`src/rtl/sbox_pkg.sv`:
```
// ---------------------------------------------------------------------------
// sbox_pkg
// Shared definitions for the serial DES substitution unit.
//   state_t    : control states of sbox_serial_unit (IDLE, SUB, DONE)
//   SBOX_TABLE : the eight DES S-boxes S1..S8, each flattened to 64 entries.
//                Entry index is row*16 + column, where row = {b5,b0} and
//                column = b4..b1 of the 6-bit group.
// ---------------------------------------------------------------------------
package sbox_pkg;

  typedef enum logic [1:0] {
    ST_IDLE = 2'd0,
    ST_SUB  = 2'd1,
    ST_DONE = 2'd2
  } state_t;

  localparam logic [3:0] SBOX_TABLE [8][64] = '{
    // S1
    '{4'hE,4'h4,4'hD,4'h1,4'h2,4'hF,4'hB,4'h8,4'h3,4'hA,4'h6,4'hC,4'h5,4'h9,4'h0,4'h7,
      4'h0,4'hF,4'h7,4'h4,4'hE,4'h2,4'hD,4'h1,4'hA,4'h6,4'hC,4'hB,4'h9,4'h5,4'h3,4'h8,
      4'h4,4'h1,4'hE,4'h8,4'hD,4'h6,4'h2,4'hB,4'hF,4'hC,4'h9,4'h7,4'h3,4'hA,4'h5,4'h0,
      4'hF,4'hC,4'h8,4'h2,4'h4,4'h9,4'h1,4'h7,4'h5,4'hB,4'h3,4'hE,4'hA,4'h0,4'h6,4'hD},
    // S2
    '{4'hF,4'h1,4'h8,4'hE,4'h6,4'hB,4'h3,4'h4,4'h9,4'h7,4'h2,4'hD,4'hC,4'h0,4'h5,4'hA,
      4'h3,4'hD,4'h4,4'h7,4'hF,4'h2,4'h8,4'hE,4'hC,4'h0,4'h1,4'hA,4'h6,4'h9,4'hB,4'h5,
      4'h0,4'hE,4'h7,4'hB,4'hA,4'h4,4'hD,4'h1,4'h5,4'h8,4'hC,4'h6,4'h9,4'h3,4'h2,4'hF,
      4'hD,4'h8,4'hA,4'h1,4'h3,4'hF,4'h4,4'h2,4'hB,4'h6,4'h7,4'hC,4'h0,4'h5,4'hE,4'h9},
    // S3
    '{4'hA,4'h0,4'h9,4'hE,4'h6,4'h3,4'hF,4'h5,4'h1,4'hD,4'hC,4'h7,4'hB,4'h4,4'h2,4'h8,
      4'hD,4'h7,4'h0,4'h9,4'h3,4'h4,4'h6,4'hA,4'h2,4'h8,4'h5,4'hE,4'hC,4'hB,4'hF,4'h1,
      4'hD,4'h6,4'h4,4'h9,4'h8,4'hF,4'h3,4'h0,4'hB,4'h1,4'h2,4'hC,4'h5,4'hA,4'hE,4'h7,
      4'h1,4'hA,4'hD,4'h0,4'h6,4'h9,4'h8,4'h7,4'h4,4'hF,4'hE,4'h3,4'hB,4'h5,4'h2,4'hC},
    // S4
    '{4'h7,4'hD,4'hE,4'h3,4'h0,4'h6,4'h9,4'hA,4'h1,4'h2,4'h8,4'h5,4'hB,4'hC,4'h4,4'hF,
      4'hD,4'h8,4'hB,4'h5,4'h6,4'hF,4'h0,4'h3,4'h4,4'h7,4'h2,4'hC,4'h1,4'hA,4'hE,4'h9,
      4'hA,4'h6,4'h9,4'h0,4'hC,4'hB,4'h7,4'hD,4'hF,4'h1,4'h3,4'hE,4'h5,4'h2,4'h8,4'h4,
      4'h3,4'hF,4'h0,4'h6,4'hA,4'h1,4'hD,4'h8,4'h9,4'h4,4'h5,4'hB,4'hC,4'h7,4'h2,4'hE},
    // S5
    '{4'h2,4'hC,4'h4,4'h1,4'h7,4'hA,4'hB,4'h6,4'h8,4'h5,4'h3,4'hF,4'hD,4'h0,4'hE,4'h9,
      4'hE,4'hB,4'h2,4'hC,4'h4,4'h7,4'hD,4'h1,4'h5,4'h0,4'hF,4'hA,4'h3,4'h9,4'h8,4'h6,
      4'h4,4'h2,4'h1,4'hB,4'hA,4'hD,4'h7,4'h8,4'hF,4'h9,4'hC,4'h5,4'h6,4'h3,4'h0,4'hE,
      4'hB,4'h8,4'hC,4'h7,4'h1,4'hE,4'h2,4'hD,4'h6,4'hF,4'h0,4'h9,4'hA,4'h4,4'h5,4'h3},
    // S6
    '{4'hC,4'h1,4'hA,4'hF,4'h9,4'h2,4'h6,4'h8,4'h0,4'hD,4'h3,4'h4,4'hE,4'h7,4'h5,4'hB,
      4'hA,4'hF,4'h4,4'h2,4'h7,4'hC,4'h9,4'h5,4'h6,4'h1,4'hD,4'hE,4'h0,4'hB,4'h3,4'h8,
      4'h9,4'hE,4'hF,4'h5,4'h2,4'h8,4'hC,4'h3,4'h7,4'h0,4'h4,4'hA,4'h1,4'hD,4'hB,4'h6,
      4'h4,4'h3,4'h2,4'hC,4'h9,4'h5,4'hF,4'hA,4'hB,4'hE,4'h1,4'h7,4'h6,4'h0,4'h8,4'hD},
    // S7
    '{4'h4,4'hB,4'h2,4'hE,4'hF,4'h0,4'h8,4'hD,4'h3,4'hC,4'h9,4'h7,4'h5,4'hA,4'h6,4'h1,
      4'hD,4'h0,4'hB,4'h7,4'h4,4'h9,4'h1,4'hA,4'hE,4'h3,4'h5,4'hC,4'h2,4'hF,4'h8,4'h6,
      4'h1,4'h4,4'hB,4'hD,4'hC,4'h3,4'h7,4'hE,4'hA,4'hF,4'h6,4'h8,4'h0,4'h5,4'h9,4'h2,
      4'h6,4'hB,4'hD,4'h8,4'h1,4'h4,4'hA,4'h7,4'h9,4'h5,4'h0,4'hF,4'hE,4'h2,4'h3,4'hC},
    // S8
    '{4'hD,4'h2,4'h8,4'h4,4'h6,4'hF,4'hB,4'h1,4'hA,4'h9,4'h3,4'hE,4'h5,4'h0,4'hC,4'h7,
      4'h1,4'hF,4'hD,4'h8,4'hA,4'h3,4'h7,4'h4,4'hC,4'h5,4'h6,4'hB,4'h0,4'hE,4'h9,4'h2,
      4'h7,4'hB,4'h4,4'h1,4'h9,4'hC,4'hE,4'h2,4'h0,4'h6,4'hA,4'hD,4'hF,4'h3,4'h5,4'h8,
      4'h2,4'h1,4'hE,4'h7,4'h4,4'hA,4'h8,4'hD,4'hF,4'hC,4'h9,4'h0,4'h3,4'h5,4'h6,4'hB}
  };

endpackage

```
`src/rtl/sbox_lut.sv`:
```
// ---------------------------------------------------------------------------
// sbox_lut
// Purely combinational lookup of one DES S-box.
//   i_box    : which S-box (0 = S1 ... 7 = S8)
//   i_group  : 6-bit input group b5..b0
//   o_nibble : 4-bit substitution result
// ---------------------------------------------------------------------------
module sbox_lut
  import sbox_pkg::*;
(
  input  logic [2:0] i_box,
  input  logic [5:0] i_group,
  output logic [3:0] o_nibble
);

  // Outer bits select the row, inner four bits the column.
  assign o_nibble = SBOX_TABLE[i_box][{i_group[5], i_group[0], i_group[4:1]}];

endmodule

```
`src/rtl/sbox_serial_unit.sv`:
```
// ---------------------------------------------------------------------------
// sbox_serial_unit
// Applies the eight DES S-boxes to a 48-bit block, LANES boxes per cycle,
// so one block takes STEPS = 8/LANES substitution cycles.
//   clk, n_rst           : clock, asynchronous active-low reset
//   clear                : synchronous abort back to IDLE
//   in_valid/in_ready    : input handshake, in_48bit = eight 6-bit groups
//                          ([47:42] -> S1 ... [5:0] -> S8)
//   out_valid/out_ready  : output handshake, out_32bit = S1 nibble in
//                          [31:28] ... S8 nibble in [3:0]
//   busy                 : high while a block is in SUB or DONE
// ---------------------------------------------------------------------------
module sbox_serial_unit
  import sbox_pkg::*;
#(
  parameter int LANES = 2
) (
  input  logic        clk,
  input  logic        n_rst,
  input  logic        clear,
  input  logic        in_valid,
  output logic        in_ready,
  input  logic [47:0] in_48bit,
  output logic        out_valid,
  input  logic        out_ready,
  output logic [31:0] out_32bit,
  output logic        busy
);

  localparam int STEPS = 8 / LANES;
  localparam int CW    = (STEPS > 1) ? $clog2(STEPS) : 1;

  state_t        r_state;
  state_t        w_stateNext;
  logic [CW-1:0] r_count;
  logic [47:0]   r_block;
  logic [31:0]   r_work;
  logic [31:0]   r_out;
  logic [31:0]   w_workNext;
  logic          w_lastStep;
  logic [2:0]    w_boxes  [LANES];
  logic [5:0]    w_groups [LANES];
  logic [3:0]    w_nibs   [LANES];

  assign w_lastStep = (r_count == CW'(STEPS - 1));

  // Lane g handles box r_count*LANES + g in the current step.
  for (genvar g = 0; g < LANES; g++) begin : gLane
    assign w_boxes[g]  = 3'(int'(r_count) * LANES + g);
    assign w_groups[g] = r_block[42 - 6 * int'(w_boxes[g]) +: 6];

    sbox_lut u_lut (
      .i_box    (w_boxes[g]),
      .i_group  (w_groups[g]),
      .o_nibble (w_nibs[g])
    );
  end

  // Merge this step's nibbles into the working result.
  always_comb begin
    w_workNext = r_work;
    for (int g = 0; g < LANES; g++) begin
      w_workNext[28 - 4 * int'(w_boxes[g]) +: 4] = w_nibs[g];
    end
  end

  // Next state and handshake outputs; clear overrides every transition.
  always_comb begin
    w_stateNext = r_state;
    in_ready    = 1'b0;
    out_valid   = 1'b0;
    busy        = 1'b0;
    case (r_state)
      ST_IDLE: begin
        in_ready = 1'b1;
        if (in_valid) w_stateNext = ST_SUB;
      end
      ST_SUB: begin
        busy = 1'b1;
        if (w_lastStep) w_stateNext = ST_DONE;
      end
      ST_DONE: begin
        busy      = 1'b1;
        out_valid = 1'b1;
        if (out_ready) w_stateNext = ST_IDLE;
      end
      default: w_stateNext = ST_IDLE;
    endcase
    if (clear) w_stateNext = ST_IDLE;
  end

  always_ff @(posedge clk or negedge n_rst) begin
    if (!n_rst) r_state <= ST_IDLE;
    else        r_state <= w_stateNext;
  end

  // The published result lives in r_out and only changes when a block
  // completes, so an aborted block never disturbs out_32bit.
  always_ff @(posedge clk or negedge n_rst) begin
    if (!n_rst) begin
      r_count <= '0;
      r_block <= '0;
      r_work  <= '0;
      r_out   <= '0;
    end else if (clear) begin
      r_count <= '0;
    end else begin
      case (r_state)
        ST_IDLE: begin
          if (in_valid) begin
            r_block <= in_48bit;
            r_count <= '0;
          end
        end
        ST_SUB: begin
          r_work <= w_workNext;
          if (w_lastStep) begin
            r_out   <= w_workNext;
            r_count <= '0;
          end else begin
            r_count <= r_count + CW'(1);
          end
        end
        default: ;
      endcase
    end
  end

  assign out_32bit = r_out;

endmodule

```
`config.mk`:
```
export PLATFORM = asap7
export DESIGN_NAME = sbox_serial_unit
export DESIGN_NICKNAME = d
export VERILOG_FILES = /design/src/rtl/sbox_pkg.sv /design/src/rtl/sbox_lut.sv /design/src/rtl/sbox_serial_unit.sv
export SDC_FILE = /design/constraint.sdc
export NUM_CORES = 1
export LEC_CHECK = 0
export BUFFER_PORTS_ARGS = -buffer_cell BUFx3_ASAP7_75t_R
export CAP_MARGIN = 5
export CORE_ASPECT_RATIO = 1.4
export CORE_MARGIN = 1
export CORE_UTILIZATION = 50
export CORNER = BC
export DETAILED_ROUTE_END_ITERATION = 7
export PLACE_DENSITY = 0.73
export SYNTH_ARGS = -nofsm -noshare
export SYNTH_HDL_FRONTEND = slang
export SYNTH_SLANG_ARGS = --single-unit
```
`constraint.sdc`:
```
# times in ps, capacitances in fF
create_clock -name clk -period 280 [get_ports clk]
set_input_delay 56 -clock clk [delete_from_list [all_inputs] [get_ports clk]]
set_output_delay 56 -clock clk [all_outputs]
set_load 1 [all_outputs]
```
Word-level counts from Yosys, hierarchy flattened. Memory sizes are Yosys's and may differ from the RTL's. Cells that the tools add are included.

Add/subtract/negate cells: 8. Multiply operators: 2. Magnitude comparators: 4. Equality and inequality tests: 6. Shift operators: 6. Muxes and demuxes: 24. Bitwise gates (word level): 5. Reduce and logical (&&, ||, !) cells: 8.

Operators by type and width (number): 2-to-1 mux 256 bit (4); indexed part select 48 x 7 -> 6 bit (2); negator 6 -> 33 bit (2); variable shift 4 x 33 -> 32 bit, first input constant (2); indexed part select 4 x 33 -> 32 bit (2); bitwise mux 32 bit (2); binary-select mux 4 bit (select 6 bit) (2); 2-to-1 mux 4 bit (4); >= comparator 7 bit, second input constant (2); 2-to-1 mux 2 bit (7); inverter 6 -> 7 bit (2); subtractor 6 x 6 -> 7 bit, first input constant (2); subtractor 5 x 5 -> 6 bit, first input constant (2); inequality test 3 bit, second input constant (3); AND reduction 3 bit (3); >= comparator 4 bit, second input constant (2); inverter 3 -> 4 bit (2); case mux 2 bit (3 select lines) (1); multiplier 2 x 3 -> 5 bit, first input constant (1); == test 2 bit, second input constant (2); multiplier 2 x 2 -> 4 bit, first input constant (1); case mux 2 bit (2 select lines) (1); AND reduction 2 bit (2); adder 3 x 1 -> 3 bit, second input constant (1); 7 further kinds (9).

Register bits after elaboration: 116. Bits in read-only memories: 4096. Input port bits: 53. Output and inout bits: 35. Logic and storage cells: 70. Memories: 2.

Memory list: (no name shown) (depth 8, width 256, rd ports 1, clocked after memory_dff 0, write ports 0, RTL line sbox_lut.sv:17) `assign o_nibble = SBOX_TABLE[i_box][{i_group[5], i_group[0], i_group[4:1]}];`; (no name shown) (depth 8, width 256, rd ports 1, clocked after memory_dff 0, write ports 0, RTL line sbox_lut.sv:17).

Depth between registers and ports, before layout. Gate-level depths: netlist of the first run.

Word-level depth: 10. Gate-level depth with buffers: 13.

Modules after synthesis. Synthesis of the first run repeated with hierarchy kept, for this count alone.

Cell total of the unflattened synthesis: 1692. Area, all modules: 203.216 µm².

Modules (own cells, without submodules): sbox_serial_unit (instances 1, cells an instance 484, area each 77.157 µm², sequential area each 40.941 µm²); sbox_lut at gLane[1].u_lut (instances 1, cells an instance 608, area each 63.642 µm², sequential area each 0.000 µm²); sbox_lut at gLane[0].u_lut (instances 1, cells an instance 600, area each 62.417 µm², sequential area each 0.000 µm²).

Worst setup path after synthesis of the first run. Ideal clock, no wire load.

Path kind: flip-flop to flip-flop. From: reg r_count[1]. To: reg r_work[11]. Data arrival time: 265.8 ps. Required time: 265.2 ps. Path slack: -0.5 ps. Stages on the path, launching flop included: 13. Buffers on the path: 4. Cells stage by stage: DFFASRHQNx1 BUFx6f BUFx12f AND2x4 AO211x2 BUFx6f BUFx6f AND3x1 AO32x1 AOI22x1 AO221x1 AND3x1 OA31x2.

Cells in the longest elaborated chain, start to end: 10. Elaborated cells between the ends (all ways): 33. Classes of those cells: add/sub (7); mul (2); shift (6); mux (12); bitwise (4); memory (2).

RTL lines: start: declaration (RTL line sbox_serial_unit.sv:35) `logic [CW-1:0] r_count;`; start signal: assignment (RTL line sbox_serial_unit.sv:121) `r_count <= r_count + CW'(1);`; adder 3 x 1 -> 3 bit, or another cell as far along (RTL line sbox_serial_unit.sv:49) `assign w_boxes[g] = 3'(int'(r_count) * LANES + g);`; multiplier 2 x 3 -> 5 bit, or another cell as far along (RTL line sbox_serial_unit.sv:50) `assign w_groups[g] = r_block[42 - 6 * int'(w_boxes[g]) +: 6];`; subtractor 6 x 6 -> 7 bit, or another cell as far along (RTL line sbox_serial_unit.sv:50); indexed part select 48 x 7 -> 6 bit, or another cell as far along (RTL line sbox_serial_unit.sv:50); inverter 6 -> 7 bit (not written as such), or another cell as far along (RTL line sbox_lut.sv:17); binary-select mux 4 bit (select 6 bit) / 2-to-1 mux 4 bit (equally long branches) (RTL line sbox_lut.sv:17); 2-to-1 mux 4 bit (not written as such) (RTL line sbox_lut.sv:17); 2-to-1 mux 4 bit (not written as such) / indexed part select 4 x 33 -> 32 bit (equally long branches) (RTL line sbox_lut.sv:17, sbox_serial_unit.sv:63); indexed part select 4 x 33 -> 32 bit / bitwise mux 32 bit (equally long branches) (RTL line sbox_serial_unit.sv:63) `w_workNext[28 - 4 * int'(w_boxes[g]) +: 4] = w_nibs[g];`; bitwise mux 32 bit * (RTL line sbox_serial_unit.sv:63); end signal: assignment (RTL line sbox_serial_unit.sv:116) `r_work <= w_workNext;`; end: declaration (RTL line sbox_serial_unit.sv:37) `logic [31:0] r_work;`.

Every way passes the cells marked *; elsewhere a longest branch is shown, timed or not. The select of a mux whose other input is x is not followed. A chain may end at the register's enable or synchronous reset.

Final worst setup path of the first run.
From: reg r_count[1]. To: reg r_out[5] (netlist: out_32bit[5]).

Cells in the longest elaborated chain, start to end: 10. Elaborated cells between the ends (all ways): 35. Classes of those cells: add/sub (7); mul (2); eq/ne (1); shift (6); mux (12); bitwise (4); reduce/logical (1); memory (2).

RTL lines: adder 3 x 1 -> 3 bit, or another cell as far along (RTL line sbox_serial_unit.sv:49); multiplier 2 x 3 -> 5 bit, or another cell as far along (RTL line sbox_serial_unit.sv:50); subtractor 6 x 6 -> 7 bit, or another cell as far along (RTL line sbox_serial_unit.sv:50); indexed part select 48 x 7 -> 6 bit, or another cell as far along (RTL line sbox_serial_unit.sv:50); inverter 6 -> 7 bit (not written as such), or another cell as far along (RTL line sbox_lut.sv:17); binary-select mux 4 bit (select 6 bit) / 2-to-1 mux 4 bit (equally long branches) (RTL line sbox_lut.sv:17); 2-to-1 mux 4 bit (not written as such) (RTL line sbox_lut.sv:17); 2-to-1 mux 4 bit (not written as such) / indexed part select 4 x 33 -> 32 bit (equally long branches) (RTL line sbox_lut.sv:17, sbox_serial_unit.sv:63); indexed part select 4 x 33 -> 32 bit / bitwise mux 32 bit (equally long branches) (RTL line sbox_serial_unit.sv:63); bitwise mux 32 bit (RTL line sbox_serial_unit.sv:63); end signal: assignment (RTL line sbox_serial_unit.sv:118) `r_out <= w_workNext;`; end: declaration (RTL line sbox_serial_unit.sv:38) `logic [31:0] r_out;`.

Parallel ways exist; a longest one is shown, timed or not. The select of a mux whose other input is x is not followed.

==> results of run 1 <==
-- repair_timing --
item                       CTS  global route
gates resized for setup     26             0
cloned                       7             0
hold buffers                 0             0
pin swaps                   15             4
setup endpoints to repair   32            32
setup buffers               12             2
-- final cells by class --
class	instances	area [um2]	area share, %
clock buffer	9	0.919	0.540
sequential	108	40.9	24.1
multi-input combinational	790	85.6	50.3
tie	108	4.72	2.78
inverter	60	2.70	1.59
tap	144	4.20	2.47
clock inverter	7	1.21	0.712
timing repair buffer	307	29.7	17.5
-- kinds of logic after synthesis --
group | synth area share [%]
other | 0.0315
flip-flops | 29.5
AO/OA/AOI/OAI | 37.2
buffers and inverters | 9.42
AND/OR/NAND/NOR | 23.5
XOR/XNOR | 0.347
-- stage by stage --
step                cells  TNS, ps
floorplan            1172        0
global placement     1496     -223
detailed placement   1496     -266
CTS                  1531     -291
global route         1533     -593
finish               1533     -493
-- where the power goes --
group / total [uW] / internal, uW / switching [uW]
clock network: 325 / 102 / 222
registers: 772 / 654 / 118
logic: 2150 / 1150 / 992
total: 3240 / 1910 / 1330
-- worst max-delay path: stages (launching register included) --
cell and delay (ps):
DFFASRHQNx1 55, BUFx3 25, NAND2x1 32, NOR2x1 25, OR3x1 30, AO221x1 22
OA211x2 26, OA33x2 25, OA211x2 30, AO21x2 18
-- cell usage in the layout (no fill, tap or decap), drive strengths merged, types with 15 or more instances in the layout --
master,n
INV,65
OR3,46
OA211,61
NOR2,71
BUF,316
OR2,25
AOI21,24
AOI211,15
AND2,56
AO221,40
AO21,118
TIEHI,108
OA21,79
OAI21,16
AO32,20
DFFASRHQN,108
NAND2,85
AND3,38
-- registers in the layout, summed over array words and instances (netlist names) --
register,flops
out_32bit,32
r_block,48
r_count,2
r_state,2
r_work,24
-- cell usage after synthesis, drive strengths merged --
master | number | area [um2]
NOR2 | 71 | 6.21
OR4 | 14 | 1.43
INV | 60 | 2.70
AOI22 | 9 | 1.31
DFFASRHQN | 108 | 40.9
AND5 | 3 | 0.350
BUF | 109 | 10.4
XOR2 | 1 | 0.160
AO22 | 6 | 0.802
OA21 | 79 | 8.06
OA22 | 5 | 0.729
AO221 | 40 | 5.83
NAND3 | 2 | 0.321
AND2 | 56 | 5.19
OA31 | 8 | 1.75
OAI21 | 16 | 1.87
OR2 | 25 | 2.19
AND4 | 10 | 1.02
TIEHI | 1 | 0.0437
AOI21 | 24 | 2.80
AO31 | 5 | 1.17
AO33 | 1 | 0.146
OA211 | 59 | 6.88
XNOR2 | 2 | 0.321
NAND2 | 85 | 7.55
AOI221 | 5 | 1.02
OA222 | 2 | 0.350
OR3 | 45 | 3.95
AOI211 | 15 | 2.62
OA33 | 2 | 0.292
AO21 | 118 | 10.5
AO32 | 20 | 2.33
AO211 | 12 | 2.80
OAI22 | 3 | 0.437
OR5 | 2 | 0.233
NOR3 | 4 | 0.773
AND3 | 38 | 3.32
-- how the worst min path moves through the flow --
stage,start,to,cells past startpoint
2_1_floorplan,n_rst,out_32bit[0],0
3_3_place_gp,r_work[14],out_32bit[14],2
3_5_place_dp,r_work[14],out_32bit[14],2
4_1_cts,n_rst,out_32bit[24],1
5_1_grt,n_rst,out_32bit[24],1
6_report,n_rst,out_32bit[24],1
-- routing by layer --
layer / GRT usage (%) / share of wire (%)
M7: 0 / 0
M6: 0 / 0.11
M5: 3.57 / 4.0
M4: 3.01 / 12
M3: 26.7 / 52
M2: 26.9 / 32
==> flow_metrics.tcl, run 1 <==
set metrics [dict create \
    outcome "complete, but fails checks" \
    finalSetupViolCount 32 \
    nets 1437 \
    period_share_pct 107 \
    reg2reg_depth 9 \
    wl_m4_um 427 \
    n_antenna_cell 0 \
    cts-root-buf "BUFx4" \
    die-area_um2 349 \
    min_period_ps 299 \
    io_pins 88 \
    maxSlewViolCount 0 \
    dp_slack_ps -10.6 \
    drtIter0Drc 384 \
    cap_violations 0 \
    max_freq_ghz 3.34 \
    cp_data_required_time_ps 329 \
    worst_pin_slew_ps 99.2 \
    path_max_fanout 8 \
    violations "setup timing" \
    crit_path_end "out_32bit[5]" \
    fill_cells 1404 \
    dr_total_vias 11915 \
    ys_ff_latch 108 \
    grt_pass1_wl_mm 5.64 \
    hold_violations 0 \
    htreeDepth 3 \
    netlist_area_um2 139 \
    p_leak_uw 0.104 \
    yosysUniqueCellTypes 49 \
    r2r_start "r_count[1]" \
    track_usage_pct 12.4 \
    numCtsBuffers 9 \
    powerDensity_nw_per_um2 19100 \
    placed_cell_area_um2 165 \
    avgSynthCellArea_um2 0.130 \
    setup_ws_ps -19.0 \
    stdcell_area_um2 170 \
    finalPower_uw 3240 \
    yosysWarnings 1 \
    grt.overflow.total 0 \
    max_slew_margin_pct 69.0 \
    rrSetupSlack_ps -19 \
    drive_above_1_share_pct 43.7 \
    initial_core_util_pct 50.8 \
    worstPathArrival_ps 348 \
    grt_pass1_vias 10629 \
    yosysSeqAreaShare_pct 29.5 \
    crit_type "register to register" \
    place_congestion 0.680 \
    ant_nets 0 \
    post-dp-hpwl_mm 2.83 \
    die_y_um 21.7 \
    setup.worst_path.start "r_count[1]" \
    m2Wirelength_mm 1.17 \
    clock_latency_ps 55 \
    rsz0062_at_grt "yes" \
    grt_max_degree 55 \
    ir_worst_vdd_uv 5120 \
    skew_ps 6.50 \
    clockBufferDepth 2 \
    fin_util_pct 62.3 \
    area_growth_pct 22.5 \
    wirelength_mm 3.64 \
    r2r_end "out_32bit[5]" \
    rows 72 \
    hold_slack_ps 4.13 \
    fp.dieW_um 16.1 \
    via_per_inst 7.77 \
    portBuffers 87 \
    cts.sinks 108 \
    post-route-drc-count 0 \
    core-area_um2 273 \
    first_pass_iters 4 \
    clk_pin_slew_ps 29 \
    start_kind "register" \
    synthCells 1065 \
    cts_tree "built" \
    wire_per_inst_um 2.37 \
    wl_m3_mm 1.89 \
    cp-end-kind "register" \
    min_path_type "primary input to async pin" \
]
No activity file was read; power rests on OpenSTA's default activity.
==> run 2: changes to the inputs <==
CELL_PAD_IN_SITES_DETAIL_PLACEMENT = 0   (was default)
CELL_PAD_IN_SITES_GLOBAL_PLACEMENT = 1   (was default)
CORE_UTILIZATION = 49   (was 50)
PLACE_DENSITY = default   (was 0.73)
PLACE_DENSITY_LB_ADDON = 0.1   (was default)
clock period = 310 ps   (was 280 ps; I/O delays follow)
==> run 2 against run 1 <==
The flow still finishes with violations (setup timing). Sequential share of layout area increased by 1.8 points. Combinational power is 20% lower. Via count decreased by 5.2%. Worst hold slack better by 2.4 ps.
==> flow_metrics.tcl, run 2 (synthesis gave the netlist of run 1 again) <==
set metrics [dict create \
    outcome "complete, but fails checks" \
    violations "setup timing" \
    period_share_pct 100 \
    rows 73 \
    maxSlewViolCount 0 \
    initial_core_util_pct 49.7 \
    reg2reg_depth 11 \
    drive_above_1_share_pct 38.0 \
    area_growth_pct 13.9 \
    drtIter0Drc 321 \
    rrSetupSlack_ps -1 \
    post-route-drc-count 0 \
    grt_max_degree 53 \
    hold_violations 0 \
    final_cell_mix "165 x BUFx3, 109 x AO21x1, 108 x DFFASRHQNx1, 108 x TIEHIx1, 82 x NAND2x1" \
    skew_ps 5.43 \
    htreeDepth 3 \
    place_congestion 0.622 \
    grt_pass1_wl_mm 5.39 \
    via_per_inst 7.97 \
    cts.sinks 108 \
    start_kind "register" \
    largest_reg_flops 48 \
    cp-end-kind "register" \
    ant_nets 0 \
    hold_buffers 0 \
    fp.dieW_um 16.2 \
    grt.overflow.total 0 \
    powerDensity_nw_per_um2 17100 \
    cts_tree "built" \
    finalSetupViolCount 4 \
    crit_type "register to register" \
    nets 1319 \
    wire_per_inst_um 2.50 \
    clk_pin_slew_ps 24 \
    ir_worst_vdd_uv 3910 \
    post-dp-hpwl_mm 2.73 \
    wirelength_mm 3.54 \
    min_period_ps 311 \
    cp_data_required_time_ps 359 \
    mostFrequentLayoutCell "BUFx3" \
    max_slew_margin_pct 52.1 \
    min_path_type "primary input to async pin" \
    portBuffers 87 \
    worstPathArrival_ps 361 \
    clockBufferDepth 2 \
    regMostFlops "r_block" \
    worst_pin_slew_ps 153 \
    r2r_end "r_work[29]" \
    die-area_um2 355 \
    dr_total_vias 11296 \
    core-area_um2 279 \
    n_antenna_cell 0 \
    stdcell_area_um2 158 \
    wl_m3_mm 1.86 \
    cap_violations 0 \
    numCtsBuffers 9 \
    m2Wirelength_mm 1.22 \
    rsz0062_at_grt "yes" \
    placed_cells 1389 \
    clock_latency_ps 54 \
    path_max_fanout 26 \
    fin_cells 1417 \
    grt_pass1_vias 10034 \
    first_pass_iters 4 \
    track_usage_pct 11.9 \
    placed_cell_area_um2 154 \
    io_pins 88 \
    max_freq_ghz 3.21 \
    wl_m4_um 337 \
    fin_util_pct 56.7 \
    r2r_start "r_count[1]" \
    hold_slack_ps 6.52 \
    p_leak_uw 0.0916 \
    fin_tns_setup_ps -3.94 \
    setup_ws_ps -1.20 \
    cts-root-buf "BUFx4" \
    die_y_um 21.9 \
]
## run 2: cell types whose count changed in the layout (fill, tap and decap cells not counted), moves of 3 or more
cell,previous run,this run
BUFx3,258,165
BUFx6f,44,23
BUFx4f,4,1
INVx4,0,3
INVx5,6,3
## run 2: final cells by class
| cell class | count | area (um2) |
|---|---|---|
| fill | 1557 | 121 |
| multi-input combinational | 788 | 85.0 |
| sequential | 108 | 40.9 |
| timing repair buffer | 191 | 18.4 |
| tie | 108 | 4.72 |
| tap | 146 | 4.26 |
| inverter | 60 | 2.70 |
| clock inverter | 7 | 1.11 |
| clock buffer | 9 | 0.919 |
## run 2: worst max-delay path, stage by stage (launching register included)
cell	delay, ps
DFFASRHQNx1	49
BUFx3	19
BUFx12f	14
AND2x2	21
AO211x2	24
BUFx12f	20
AO21x1	18
AO221x1	23
OA211x2	27
OA33x2	29
OA211x2	31
OA21x2	18
## run 2: layer usage
metal,GRT usage [%],up-vias,part of all wire [%]
M6,0.0177,3,0.085
M4,2.82,99,9.5
M5,2.90,3,3.1
M2,25.5,6188,34
M1,-,4171,-
M3,26.2,832,53
M7,0.158,-,0.14
## run 2: timing repair
item,in CTS,in global routing
endpoints found under the hold margin,0,0
setup buffers,0,11
resized for setup,0,7
setup endpoints to repair,0,32
## run 2: how the worst max path moves through the flow
| stage | startpoint | endpoint | slack [ps] |
|---|---|---|---|
| after floorplan | r_count[1] | r_work[11] | 29 |
| after global placement | r_count[1] | out_32bit[6] | 8 |
| after detailed placement | r_count[1] | out_32bit[6] | 5 |
| after CTS | r_count[1] | out_32bit[6] | 0.8 |
| after global routing | r_count[0] | r_work[15] | -2 |
| final | r_count[1] | r_work[29] | -1 |
## run 2: where the power goes
group / total, uW / switching, uW / internal (uW)
clock network: 280 / 192 / 88.0
registers: 695 / 104 / 591
logic: 1720 / 847 / 876
total: 2700 / 1140 / 1550
## run 2: stage by stage
stage / setup WS (ps) / power, uW
floorplan: 29.5 / 2150
global placement: 8.21 / 2400
detailed placement: 5.32 / 2390
CTS: 0.787 / 2670
global route: -1.77 / 2780
finish: -1.20 / 2700
==> run 3: changes to the inputs <==
CORE_UTILIZATION = 50   (was 49)
REMOVE_ABC_BUFFERS = 1   (was default)
SLEW_MARGIN = 20   (was default)
SYNTH_HIERARCHICAL = 1   (was default)
SYNTH_MINIMUM_KEEP_SIZE = 0   (was default)
==> run 3 against run 2 <==
The run still ends with setup timing unresolved. Combinational power rose by 97%. Clock power up 31%. Die area up 39%. Critical path type unchanged.
==> flow_metrics.tcl, run 3 <==
set metrics [dict create \
    outcome "complete, but fails checks" \
    violations "setup timing" \
    ant_nets 0 \
    min_period_ps 354 \
    grt_pass1_wl_mm 9.60 \
    placed_cells 2202 \
    synthArstFlopShare_pct 100 \
    post-route-drc-count 0 \
    ys_top_cells_by_area "DFFASRHQNx1 20%, AO21x1 7.9%, NAND2x1 7.2%" \
    yosysTopAreaCellShare_pct 20.1 \
    ys_ff_latch 108 \
    wire_per_inst_um 2.94 \
    ir_worst_vdd_uv 4670 \
    cts.sinks 108 \
    rows 88 \
    r2r_end "out_32bit[6]" \
    wl_m4_um 899 \
    grt.overflow.total 0 \
    synth.most_common_cell "AO21x1" \
    via_per_inst 8.60 \
    track_usage_pct 15.4 \
    powerDensity_nw_per_um2 18100 \
    cts-root-buf "BUFx8" \
    start_kind "register" \
    worst_pin_slew_ps 209 \
    rsz0062_at_grt "yes" \
    fin_cells 2271 \
    yosysUniqueCellTypes 54 \
    numCtsBuffers 9 \
    yosys.area.top_type "DFFASRHQNx1" \
    cp-end-kind "register" \
    final_cell_mix "378 x BUFx3, 177 x AO21x1, 160 x NAND2x1" \
    skew_ps 3.14 \
    clock_latency_ps 44 \
    dr_total_vias 19522 \
    max_slew_margin_pct 34.8 \
    worstPathArrival_ps 393 \
    dp_slack_ps -40.3 \
    n_antenna_cell 0 \
    max_freq_ghz 2.83 \
    wl_m3_mm 3.37 \
    die_y_um 25.9 \
    finalSetupViolCount 32 \
    synth_common_cells "183 x AO21x1, 167 x NAND2x1, 135 x OA21x2" \
    path_max_fanout 6 \
    place_congestion 0.685 \
    fin_util_pct 60.9 \
    post-dp-hpwl_mm 4.92 \
    grt_pass1_vias 16538 \
    maxSlewViolCount 0 \
    largest_reg_flops 48 \
    ys.flop_type "DFFASRHQNx1" \
    setup_ws_ps -43.9 \
    nets 2143 \
    synthCells 1692 \
    clk_pin_slew_ps 17 \
    initial_core_util_pct 50.3 \
    mostFrequentLayoutCell "BUFx3" \
    core-area_um2 404 \
    die-area_um2 492 \
    cap_violations 0 \
    cts_tree "built" \
    m2Wirelength_mm 2.21 \
    drive_above_1_share_pct 47.9 \
    netlist_area_um2 203 \
    fill_cells 2264 \
    regMostFlops "r_block" \
    r2r_start "r_count[1]" \
    grt_max_degree 92 \
    hold_slack_ps 15.8 \
    drtIter0Drc 657 \
    reg2reg_depth 16 \
    p_leak_uw 0.163 \
    hold_violations 0 \
    finalPower_uw 4460 \
    crit_type "register to register" \
    wirelength_mm 6.67 \
    period_share_pct 114 \
    portBuffers 87 \
    min_path_type "primary input to async pin" \
    cp_data_required_time_ps 349 \
    io_pins 88 \
    fp.dieW_um 19.0 \
    yosysWarnings 34 \
    avgSynthCellArea_um2 0.120 \
    yosysSeqAreaShare_pct 20.1 \
    htreeDepth 3 \
    clockBufferDepth 2 \
    rrSetupSlack_ps -44 \
    first_pass_iters 4 \
    area_growth_pct 21.1 \
]
run 3: changes by cell type in the layout (fill, tap and decap cells not counted), moves of 15 or more:
| cell | previous run | this run |
|---|---|---|
| BUFx3 | 165 | 378 |
| BUFx6f | 23 | 76 |
| OA211x2 | 59 | 81 |
| AO32x1 | 20 | 45 |
| AO21x2 | 9 | 36 |
| OAI21x1 | 16 | 47 |
| NAND2x1 | 82 | 160 |
| AO221x1 | 40 | 63 |
| OA21x2 | 79 | 135 |
| AND2x2 | 50 | 87 |
| XNOR2x2 | 2 | 22 |
| AO21x1 | 109 | 177 |
| OR3x1 | 45 | 60 |
run 3: layout make-up:
type | count | area, um2 | share of cell area, %
Clock buffer | 9 | 1.57 | 0.640
Clock inverter | 7 | 1.90 | 0.770
Inverter | 78 | 3.91 | 1.59
Multi-Input combinational cell | 1309 | 141 | 57.2
Sequential cell | 108 | 40.9 | 16.6
Tap cell | 176 | 5.13 | 2.09
Tie cell | 113 | 4.94 | 2.01
Timing Repair Buffer | 470 | 46.8 | 19.0
Timing Repair inverter | 1 | 0.0875 | 0.0356
run 3: per-stage QoR:
| stage | setup TNS [ps] | cell area [um2] |
|---|---|---|
| after global routing | -1388 | 246 |
| after CTS | -1076 | 238 |
| after detailed placement | -1119 | 234 |
| after global placement | -1078 | 234 |
| after floorplan | -27893 | 188 |
| final | -1247 | 246 |
run 3: cell families (layout without fill, tap and decap cells):
logic type / after synthesis / in the layout / share of synthesized area (%)
DFF: 108 / 108 / 20.1
buffers and inverters: 273 / 565 / 11.5
xor gates and xnor gates: 30 / 30 / 2.37
adders and majority gates: 11 / 11 / 0.710
other: 2 / 113 / 0.0430
AOI/OAI and AO/OA: 702 / 702 / 39.8
and+or+nand+nor: 566 / 566 / 25.4
run 3: what timing repair did:
item | 4_1_cts | 5_1_grt
resized for setup | 18 | 71
hold buffers | 0 | 0
setup endpoints to repair | 32 | 32
pin swaps | 1 | 46
setup buffers | 1 | 45
cloned | 0 | 7
run 3: per-layer routing:
| metal | up-vias | track usage, % | share of wire, % |
|---|---|---|---|
| M1 | 6857 | - | - |
| M2 | 10685 | 35.7 | 33 |
| M3 | 1807 | 32.3 | 50 |
| M4 | 167 | 3.42 | 13 |
| M5 | 6 | 3.15 | 2.8 |
| M6 | 0 | 0 | 0.030 |
| M7 | - | 0 | 0 |
run 3: worst max-delay path by stage:
stage                     startpoint            to  slack, ps
after floorplan           r_count[1]  out_32bit[5]       -611
after global placement    r_count[1]  out_32bit[7]        -39
after detailed placement  r_count[1]    r_work[20]        -40
after CTS                 r_count[1]  out_32bit[3]        -39
after global routing      r_count[1]  out_32bit[6]        -50
final                     r_count[1]  out_32bit[6]        -44
run 3: worst max-delay path, cell delays in order (launching register included):
cell and delay, ps:
DFFASRHQNx1 47, BUFx3 20, BUFx6f 15, NAND2x1 6, OA211x2 26, AO21x2 28
BUFx6f 21, BUFx6f 15, BUFx6f 13, AO32x1 20, AO32x1 22, AO21x1 16
AO221x1 23, OA211x2 29, AO211x2 22, NAND2x2 10, OAI21x1 9
run 3: power by group:
| part | switching (uW) | internal [uW] | total, uW |
|---|---|---|---|
| logic | 1600 | 1780 | 3380 |
| registers | 102 | 607 | 709 |
| clock network | 212 | 156 | 368 |
